[config.mk]
export PLATFORM = asap7
export DESIGN_NAME = ws2812b_frame_scheduler
export DESIGN_NICKNAME = d
export VERILOG_FILES = /design/src/rtl/ws2812b_frame_scheduler.sv
export SDC_FILE = /design/constraint.sdc
export NUM_CORES = 1
export LEC_CHECK = 0
export BUFFER_PORTS_ARGS = -buffer_cell BUFx2_ASAP7_75t_R
export CORE_UTILIZATION = 37
export CORNER = TC
export CTS_CLUSTER_DIAMETER = 20
export DETAILED_ROUTE_END_ITERATION = 10
export PLACE_DENSITY = 0.7
export SYNTH_ARGS = -nofsm -noshare
export SYNTH_HDL_FRONTEND = slang
export SYNTH_SLANG_ARGS = --single-unit
[constraint.sdc]
# times in ps, capacitances in fF
create_clock -name clk -period 710 [get_ports clk]
set_clock_uncertainty 10 [all_clocks]
set_input_delay 142 -clock clk [delete_from_list [all_inputs] [get_ports clk]]
set_output_delay 142 -clock clk [all_outputs]
set_load 0.5 [all_outputs]
[src/rtl/ws2812b_frame_scheduler.sv]
// ws2812b_frame_scheduler: per-frame snapshot, peak-hold, serializer start handshake and pixel colour lookup
module ws2812b_frame_scheduler #(
  parameter int LED_W = 8,
  parameter int FRAME_PERIOD = 1666667,
  parameter int PEAK_HOLD_FRAMES = 30,
  parameter int PEAK_DECAY_FRAMES = 4
) (
  input  logic             clk,
  input  logic             reset,
  input  logic             is_enable,
  input  logic [LED_W-1:0] level,
  input  logic [LED_W-1:0] max_count,
  input  logic [LED_W-1:0] thr_mid,
  input  logic [LED_W-1:0] thr_high,
  input  logic [23:0]      color_low,
  input  logic [23:0]      color_mid,
  input  logic [23:0]      color_high,
  input  logic [23:0]      color_peak,
  output logic             start_req,
  input  logic             start_ack,
  input  logic             frame_done,
  input  logic             pix_req,
  input  logic [LED_W-1:0] pix_idx,
  output logic             pix_valid,
  output logic [23:0]      pix_color,
  output logic [LED_W-1:0] peak_pos,
  output logic             busy,
  output logic [7:0]       overrun_cnt
);
  localparam int CW = $clog2(FRAME_PERIOD);
  localparam int HW = $clog2(PEAK_HOLD_FRAMES + 2);
  localparam int DW = $clog2(PEAK_DECAY_FRAMES + 1);
  localparam logic [2:0] IDLE = 3'd0, WAIT_TICK = 3'd1, LATCH = 3'd2, REQ = 3'd3, SEND = 3'd4;
  logic [2:0] state, nxt;
  logic [CW-1:0] cnt;
  logic [HW-1:0] hold;
  logic [DW-1:0] decay;
  logic [LED_W-1:0] lit, mx, tm, th, lit_n;
  logic [23:0] cl, cm, ch, cp, pc;
  logic tick;
  assign tick = is_enable && cnt == CW'(FRAME_PERIOD - 1);
  assign lit_n = level < max_count ? level : max_count;
  assign start_req = state == REQ;
  assign busy = state == REQ || state == SEND;
  always_comb begin
    nxt = state;
    case (state)
      IDLE:      nxt = is_enable ? WAIT_TICK : IDLE;
      WAIT_TICK: nxt = !is_enable ? IDLE : tick ? LATCH : WAIT_TICK;
      LATCH:     nxt = REQ;
      REQ:       nxt = start_ack ? SEND : !is_enable ? IDLE : REQ;
      SEND:      nxt = !frame_done ? SEND : is_enable ? WAIT_TICK : IDLE;
      default:   nxt = IDLE;
    endcase
  end
  // the peak marker is drawn even when it sits above the lit bar
  always_comb begin
    pc = 24'd0;
    if (pix_idx >= mx) pc = 24'd0;
    else if (peak_pos != '0 && pix_idx == peak_pos - 1'b1) pc = cp;
    else if (pix_idx < lit) pc = pix_idx < tm ? cl : pix_idx < th ? cm : ch;
  end
  always_ff @(posedge clk) begin
    if (reset) begin
      state <= IDLE;
      cnt <= '0;
      hold <= '0;
      decay <= '0;
      lit <= '0;
      mx <= '0;
      tm <= '0;
      th <= '0;
      cl <= '0;
      cm <= '0;
      ch <= '0;
      cp <= '0;
      peak_pos <= '0;
      overrun_cnt <= '0;
      pix_valid <= 1'b0;
      pix_color <= '0;
    end else begin
      state <= nxt;
      cnt <= (!is_enable || tick) ? '0 : cnt + 1'b1;
      if (tick && state != WAIT_TICK && overrun_cnt != 8'hff) overrun_cnt <= overrun_cnt + 1'b1;
      if (state == LATCH) begin
        lit <= lit_n;
        mx <= max_count;
        tm <= thr_mid;
        th <= thr_high;
        cl <= color_low;
        cm <= color_mid;
        ch <= color_high;
        cp <= color_peak;
        if (lit_n >= peak_pos) begin
          peak_pos <= lit_n;
          hold <= HW'(PEAK_HOLD_FRAMES);
          decay <= '0;
        end else if (hold != '0) hold <= hold - 1'b1;
        else if (decay == DW'(PEAK_DECAY_FRAMES - 1)) begin
          decay <= '0;
          peak_pos <= peak_pos - 1'b1;
        end else decay <= decay + 1'b1;
      end
      pix_valid <= pix_req;
      pix_color <= pix_req ? pc : 24'd0;
    end
  end
endmodule

==> results.json, run 1 <==
{
  "grt_max_degree": 126,
  "path_buf_inv": 1,
  "synthCells": 1087,
  "dieArea_um2": 470.0,
  "slew_headroom": 0.3096,
  "cts_hold_buf": 0,
  "netlist_area_um2": 143.3,
  "clk_latency_ps": 100,
  "nNetsFinal": 1373,
  "max-cap-violations": 0,
  "drv_slew": 0,
  "wire_per_inst_um": 2.287,
  "dr.pass1.iters": 3,
  "period_minus_slack_ps": 506.8,
  "io_pins": 185,
  "antenna_cells": 0,
  "core_um2": 381.1,
  "cts_tree": "built",
  "p_per_area_nw_per_um2": 4124,
  "cts_setup_buffers": 0,
  "hold_path.class": "reg -> reg",
  "route.m4.wl_um": 255,
  "synthArstFlopShare": 0,
  "path_max_fanout": 14,
  "setup_tns_ps": 0,
  "end_kind": "flop",
  "port_buffers": 184,
  "dieHeight_um": 21.68,
  "htreeDepth": 1,
  "cp.arrival_ps": 578,
  "setup_viol": 0,
  "drive_gt1_frac": 0.4816,
  "synth_commonest_cells": "DFFHQNx1, OA211x2, NAND2x1",
  "worstMarginPinSlew_ps": 220.9,
  "yosys_most_used_dff": "DFFHQNx1",
  "ys_ff_latch": 201,
  "cts_root_buf": "BUFx4",
  "hpwl_um": 2206,
  "initial_utilization": 0.3761,
  "irDropWorstVdd_mv": 1.274,
  "cts_buffers": 26,
  "ys_seq_area_frac": 0.4090,
  "avgSynthCellArea_um2": 0.1318,
  "row_count": 72,
  "nFillCells": 1941,
  "path_clk_slew_ps": 15,
  "synth.distinct_cells": 43,
  "cp-start-kind": "primary input",
  "cp_slowest_stage_delay_ps": 61,
  "period_share": 0.7138,
  "routed_via_density": 7.315,
  "cp_top_family": "compound AO/OA/AOI/OAI gates",
  "syn_nets": 1229,
  "setup.worst_path.class": "in -> reg",
  "crit_top_cell": "AO21x1",
  "outcome": "finished, final reports clean",
  "synthMostInstantiatedCell": "DFFHQNx1",
  "holdWs_ps": 50.15,
  "cts_buffer_depth": 3,
  "via_count": 10183,
  "wl_m2_um": 1314,
  "m3_length_um": 1445,
  "drt_iter0_markers": 261,
  "yosys_warnings": 1,
  "post_cts_resized": 0,
  "slowest_stage": "AO21x1",
  "postLayoutCoreUtil": 0.4267,
  "synthTopCellsByArea": "DFFHQNx1, OA211x2, NAND2x1",
  "die_w_um": 21.68,
  "place_congestion": 0.5295,
  "cp_cell_sequence": "BUFx2 -> XNOR2x2 -> OA211x2 -> AOI22x1 -> OAI21x1 -> AO21x1 -> AO32x1 -> AOI21x1 -> AO21x1 -> AND3x1 -> OA31x2",
  "grt_use_total": 0.07976,
  "ant_nets": 0,
  "p_leak_nw": 160.0,
  "clock-sinks": 201,
  "max_freq_ghz": 1.973,
  "grt_pass1_wl_um": 4944,
  "power_w": 0.0006705,
  "grt_pass1_vias": 9460,
  "grt_setup_unrepaired": "no",
  "wl_um": 3183,
  "yosys.area.top_type": "DFFHQNx1",
  "drc": 0,
  "final_hold_viol_count": 0,
  "syn2layout_area_growth_pct": 13.46,
  "synth_top_area_frac": 0.4090,
  "overflow": 0,
  "required_ps": 782
}
==> per-stage QoR <==
step | worst slack [ps] | instances | cell area, um^2
3_5_place_dp | 104.4 | 1347 | 156.2
3_3_place_gp | 111.8 | 1347 | 156.2
4_1_cts | 213.6 | 1392 | 162.6
5_1_grt | 200.9 | 1392 | 162.6
2_1_floorplan | 173.4 | 1087 | 143.3
6_report | 203.2 | 1392 | 162.6
==> final timing paths <==
path / start / end / slack (ps) / cells past startpoint
setup reg to reg: cnt[0] / cnt[20] / 229 / 10
hold / removal: overrun_cnt[7] / overrun_cnt[7] / 50 / 1
setup / recovery: max_count[6] / peak_pos[0] / 203 / 11
hold reg to reg: overrun_cnt[7] / overrun_cnt[7] / 50 / 1
==> final cells by class <==
cell class              count  area [um^2]  share of cell area
well taps                 144        4.199             0.02582
repair buffers            194        14.52             0.08931
multi-input cells         717        74.85              0.4604
flip-flops and latches    201        58.61              0.3605
clock buffers              45        6.386             0.03928
inverters                  91        4.024             0.02475
==> routing by layer <==
layer  track usage  vias up  share of wire
M1               -     4040              -
M2          0.1898     5504           0.41
M3          0.1501      510           0.45
M4         0.02298      129          0.080
M5         0.02818        0          0.053
M6               0        0              0
M7               0        -              0
==> sequential cells by signal (all words and copies together), names as in the netlist, 21 cells and up <==
register	cells
cl	24
ch	24
cnt	21
pix_color	24
cp	24
cm	24
==> kinds of logic (layout without fill, tap and decap cells) <==
family | after synthesis | in the layout | synth area share
compound gates | 308 | 308 | 0.2507
xor+xnor | 24 | 24 | 0.02696
fa+ha+maj | 19 | 19 | 0.01740
buf+inv | 169 | 330 | 0.06867
flops | 201 | 201 | 0.4090
simple gates | 366 | 366 | 0.2273
==> where the power goes <==
part	switching, W	total, W	leakage (nW)	internal [W]
Clock	0.000123	0.000286	8.27	0.000163
Sequential	0.000000497	0.000337	44.0	0.000337
Combinational	0.0000244	0.0000476	108	0.0000231
Total	0.000148	0.000671	160	0.000523
==> cells in the final DEF (no fill, tap or decap), types with 25 or more instances in the layout <==
master / instances
DFFHQNx1: 201
AND2x2: 25
BUFx2: 193
NAND2x1: 155
OA211x2: 166
OA21x2: 64
NOR2x1: 58
OR3x1: 27
INVx1: 89
AND3x1: 39
OR2x2: 46
==> worst reg2reg max path, stage delays in order (launching register included) <==
cell and delay [ps]:
DFFHQNx1 70, OR5x1 59, OR3x1 45, OR3x1 49, OR3x1 45, OR3x1 43, OR3x1 44, OR3x1 41
OR2x2 31, XNOR2x1 15, AND2x4 21
No activity file was read; power rests on OpenSTA's default activity.
==> run 2: changes to the inputs <==
==> constraint.sdc (replaced) <==
# times in ps, capacitances in fF
create_clock -name clk -period 510 [get_ports clk]
set_clock_uncertainty 10 [all_clocks]
set_input_delay 102 -clock clk [delete_from_list [all_inputs] [get_ports clk]]
set_output_delay 102 -clock clk [all_outputs]
set_load 0.5 [all_outputs]
==> run 2 against run 1 <==
Largest cell class unchanged. Die area did not move. Core utilization up 1.1 points. Highest routed layer unchanged. Combinational power up 52%.
==> results.json, run 2 (synthesized netlist as in run 1, its figures left out) <==
{
  "hpwl_um": 2289,
  "cts_buffer_depth": 3,
  "comb_power_share": 0.072,
  "setup_tns_ps": 0,
  "slew_headroom": 0.3909,
  "irDropWorstVdd_mv": 1.732,
  "grt_max_degree": 103,
  "max_freq_ghz": 2.153,
  "rr_worst_depth": 10,
  "wl_um": 3236,
  "antenna_cells": 0,
  "dr.pass1.iters": 4,
  "rr_endpoint": "cnt[20]",
  "max-cap-violations": 0,
  "wire_per_inst_um": 2.277,
  "grt_setup_unrepaired": "no",
  "period_minus_slack_ps": 464.4,
  "swShare": 0.2130,
  "place_congestion": 0.5351,
  "cts_tree": "built",
  "clk_latency_ps": 99,
  "syn2layout_area_growth_pct": 16.34,
  "cts_setup_buffers": 0,
  "cp-startpoint": "cnt[3]",
  "setup.worst_path.class": "reg -> reg",
  "grt_pass1_wl_um": 5009,
  "setup_viol": 0,
  "cts_hold_buf": 0,
  "initial_utilization": 0.3761,
  "required_ps": 585,
  "internal-power_w": 0.0007913,
  "final_common_cell": "DFFHQNx1",
  "nNetsFinal": 1399,
  "path_clk_slew_ps": 16,
  "via_count": 10292,
  "clock-sinks": 201,
  "post_cts_resized": 0,
  "fin_ws_ps": 45.58,
  "final_hold_viol_count": 0,
  "p_leak_nw": 167.7,
  "htreeDepth": 1,
  "preCtsSetupSlack_ps": 6.536,
  "path_max_fanout": 4,
  "period_share": 0.9106,
  "core_um2": 381.1,
  "dieArea_um2": 470.0,
  "p_switching_w": 0.0002143,
  "pwr-share-clk": 0.461,
  "drv_slew": 0,
  "end_kind": "flop",
  "drc": 0,
  "drive_gt1_frac": 0.4933,
  "port_buffers": 184,
  "r2r_start": "cnt[3]",
  "p_per_area_nw_per_um2": 6032,
  "worstMarginPinSlew_ps": 194.9,
  "routed_via_density": 7.243,
  "cts_root_buf": "BUFx4",
  "die_w_um": 21.68,
  "dieHeight_um": 21.68,
  "row_count": 72,
  "drt_iter0_markers": 276,
  "seqPwrFrac": 0.467,
  "power_w": 0.001006,
  "outcome": "finished, final reports clean",
  "overflow": 0,
  "final_cell_mix": "DFFHQNx1, BUFx2, OA211x2",
  "io_pins": 185,
  "hold_path.class": "in -> reg",
  "grt_use_total": 0.08069,
  "ant_nets": 0,
  "grt_pass1_vias": 9658,
  "crit_path_end": "cnt[20]",
  "cts_buffers": 27,
  "r2r_slack_ps": 46,
  "cp-start-kind": "flop",
  "cp.arrival_ps": 540
}
run 2: cell count changes in the layout (fill, tap and decap cells not counted), sizes merged:
cell | before | now
BUF | 239 | 267
INV | 91 | 92
run 2: worst min-delay path by stage:
stage,cells past startpoint,endpoint,from
floorplan,1,overrun_cnt[7],overrun_cnt[7]
CTS,3,pix_valid,pix_req
global route,3,pix_valid,pix_req
finish,3,pix_valid,pix_req
detailed placement,1,overrun_cnt[7],overrun_cnt[7]
global placement,1,overrun_cnt[7],overrun_cnt[7]
run 2: final cells by class:
class	count	area, um^2
timing repair buffer	219	17.23
multi-input combinational	717	74.85
clock inverter	1	0.07290
sequential	201	58.61
clock buffer	48	7.727
fill	1897	214.3
tap	144	4.199
inverter	91	4.024
run 2: critical path, cell delays in order, from the launching register on:
cell	delay, ps
DFFHQNx1	63
OR5x1	64
OR3x1	45
OR3x1	37
OR3x1	41
OR3x1	43
OR3x1	42
OR3x1	40
OR2x2	30
XNOR2x1	14
AND2x4	20
run 2: power groups by stage:
stage	logic [W]	registers (W)	clock network (W)
2_1_floorplan	0.0000424	0.000485	0
3_3_place_gp	0.0000718	0.000484	0
3_5_place_dp	0.0000724	0.000484	0
4_1_cts	0.0000726	0.000469	0.000471
5_1_grt	0.0000759	0.000468	0.000489
6_report	0.0000723	0.000469	0.000464
run 2: routing by layer:
| layer | share of wire | wire, um | vias up | GRT usage |
|---|---|---|---|---|
| M7 | 0 | 0 | - | 0 |
| M6 | 0 | 0 | 0 | 0 |
| M5 | 0.048 | 154 | 0 | 0.02573 |
| M4 | 0.083 | 269 | 136 | 0.02550 |
| M3 | 0.46 | 1482 | 524 | 0.1553 |
| M2 | 0.41 | 1330 | 5538 | 0.1883 |
| M1 | - | - | 4094 | - |
run 2: through the flow:
step / hold slack [ps] / cells / util / area, um^2
3_3_place_gp: 47.76 / 1372 / 0.4170 / 158.9
2_1_floorplan: 44.72 / 1087 / - / 143.3
5_1_grt: 7.345 / 1421 / 0.4375 / 166.7
6_report: 14.86 / 1421 / 0.4375 / 166.7
3_5_place_dp: 47.47 / 1372 / 0.4170 / 158.9
4_1_cts: 10.12 / 1421 / 0.4375 / 166.7
==> run 3: changes to the inputs <==
--- a/config.mk
+++ b/config.mk
@@ -6,11 +6,14 @@
 export NUM_CORES = 1
 export LEC_CHECK = 0
 export BUFFER_PORTS_ARGS = -buffer_cell BUFx2_ASAP7_75t_R
+export CAP_MARGIN = 30
+export CELL_PAD_IN_SITES_DETAIL_PLACEMENT = 1
+export CELL_PAD_IN_SITES_GLOBAL_PLACEMENT = 2
 export CORE_UTILIZATION = 37
 export CORNER = TC
 export CTS_CLUSTER_DIAMETER = 20
 export DETAILED_ROUTE_END_ITERATION = 10
-export PLACE_DENSITY = 0.7
+export PLACE_DENSITY = 0.93
 export SYNTH_ARGS = -nofsm -noshare
 export SYNTH_HDL_FRONTEND = slang
 export SYNTH_SLANG_ARGS = --single-unit
==> run 3 against run 2 <==
Sequential cell count unchanged. Setup slack worse by 17 ps. Worst hold slack better by 5.5 ps. Largest cell class unchanged. Clock-buffer cell count down 7. Non-clock buffer count down 10. Largest power group unchanged. Critical path type unchanged.
==> results.json, run 3 (synthesized netlist as in run 1, its figures left out) <==
{
  "outcome": "finished, final reports clean",
  "io_pins": 185,
  "preCtsSetupSlack_ps": 0.04058,
  "setup.worst_path.class": "reg -> reg",
  "drc": 0,
  "max_freq_ghz": 2.077,
  "cp_slowest_stage_delay_ps": 64,
  "nFillCells": 2349,
  "setup_viol": 0,
  "cts_root_buf": "BUFx4",
  "required_ps": 584,
  "fin_ws_ps": 28.51,
  "cp_cell_sequence": "OR5x1 -> OR3x1 -> OR3x1 -> OR3x1 -> OR3x1 -> OR3x1 -> OR3x1 -> OR2x2 -> XNOR2x1 -> AND2x4",
  "path_max_fanout": 6,
  "comb_power_share": 0.076,
  "irDropWorstVdd_mv": 1.627,
  "grt_use_total": 0.08252,
  "wl_um": 3329,
  "slew_headroom": 0.1325,
  "hold_path.class": "in -> reg",
  "syn2layout_area_growth_pct": 14.35,
  "final_cell_mix": "DFFHQNx1, BUFx2, OA211x2",
  "period_minus_slack_ps": 481.5,
  "routed_via_density": 7.282,
  "max-cap-violations": 0,
  "route.m4.wl_um": 259,
  "dieArea_um2": 470.0,
  "cts_hold_buf": 0,
  "drv_slew": 0,
  "worstMarginPinSlew_ps": 277.6,
  "cp_top_family": "simple AND/OR/NAND/NOR gates",
  "core_um2": 381.1,
  "nNetsFinal": 1387,
  "row_count": 72,
  "dr.pass1.iters": 3,
  "cp-startpoint": "cnt[3]",
  "internal-power_w": 0.0007248,
  "wire_per_inst_um": 2.373,
  "cp.arrival_ps": 556,
  "pwr-share-clk": 0.420,
  "ant_nets": 0,
  "grt_pass1_vias": 10092,
  "hpwl_um": 2347,
  "grt_pass1_wl_um": 5150,
  "dieHeight_um": 21.68,
  "grt_setup_unrepaired": "no",
  "initial_utilization": 0.3761,
  "wl_m2_um": 1403,
  "final_hold_viol_count": 0,
  "overflow": 0,
  "seqPwrFrac": 0.504,
  "drt_iter0_markers": 285,
  "clk_latency_ps": 98,
  "min_from": "pix_req",
  "cts_buffer_depth": 3,
  "post_cts_resized": 0,
  "m3_length_um": 1544,
  "setup_tns_ps": 0,
  "swShare": 0.2211,
  "p_per_area_nw_per_um2": 5680,
  "end_kind": "flop",
  "r2r_slack_ps": 29,
  "cp-start-kind": "flop",
  "path_clk_slew_ps": 16,
  "htreeDepth": 1,
  "cts_buffers": 25,
  "cts_tree": "built",
  "grt_max_degree": 140,
  "drive_gt1_frac": 0.4861,
  "clock-sinks": 201,
  "die_w_um": 21.68,
  "via_count": 10217,
  "p_switching_w": 0.0002057,
  "antenna_cells": 0,
  "r2r_start": "cnt[3]",
  "p_leak_nw": 162.6,
  "path_buf_inv": 0,
  "place_congestion": 0.5415,
  "final_common_cell": "DFFHQNx1",
  "port_buffers": 184,
  "slowest_stage": "OR5x1",
  "period_share": 0.9441,
  "cts_setup_buffers": 0,
  "crit_top_cell": "OR3x1"
}
run 3: layer usage:
| metal | share of wire | up-vias | track usage |
|---|---|---|---|
| M1 | - | 4065 | - |
| M2 | 0.42 | 5576 | 0.1909 |
| M3 | 0.46 | 457 | 0.1627 |
| M4 | 0.078 | 119 | 0.02550 |
| M5 | 0.037 | 0 | 0.02361 |
| M6 | 0 | 0 | 0 |
| M7 | 0 | - | 0 |
run 3: worst register-to-register path: cells and delay by family, from the launching register on:
kind,cells,stage delay [ps]
AND/OR/NAND/NOR,9,383
flip-flops,1,63
XOR/XNOR,1,14
run 3: final timing paths:
check	to	depth (start not counted)
setup / recovery	cnt[20]	10
hold / removal	pix_valid	3
hold reg to reg	overrun_cnt[7]	1
setup reg to reg	cnt[20]	10
run 3: area by class of cell:
| class | instances | area, um^2 | share of cell area |
|---|---|---|---|
| Inverter | 91 | 4.024 | 0.02456 |
| Multi-Input combinational cell | 717 | 74.85 | 0.4568 |
| Sequential cell | 201 | 58.61 | 0.3577 |
| Tap cell | 144 | 4.199 | 0.02562 |
| Timing Repair Buffer | 209 | 16.07 | 0.09805 |
| Clock buffer | 41 | 6.109 | 0.03728 |
run 3: through the flow:
step	area, um^2	hold slack (ps)	instances	utilization	power (W)
finish	163.9	20.40	1403	0.4300	0.0009307
global route	163.9	17.43	1403	0.4300	0.0009551
CTS	163.9	17.23	1403	0.4300	0.0009360
detailed placement	157.8	47.65	1362	0.4140	0.0005553
global placement	157.8	48.02	1362	0.4140	0.0005546
floorplan	143.3	44.72	1087	-	0.0005270
run 3: power groups by stage:
stage               Clock, W  Sequential, W  Combinational, W
finish              0.000391       0.000469         0.0000707
global route        0.000413       0.000468         0.0000741
CTS                 0.000396       0.000469         0.0000711
detailed placement         0       0.000484         0.0000709
global placement           0       0.000484         0.0000702
floorplan                  0       0.000485         0.0000424
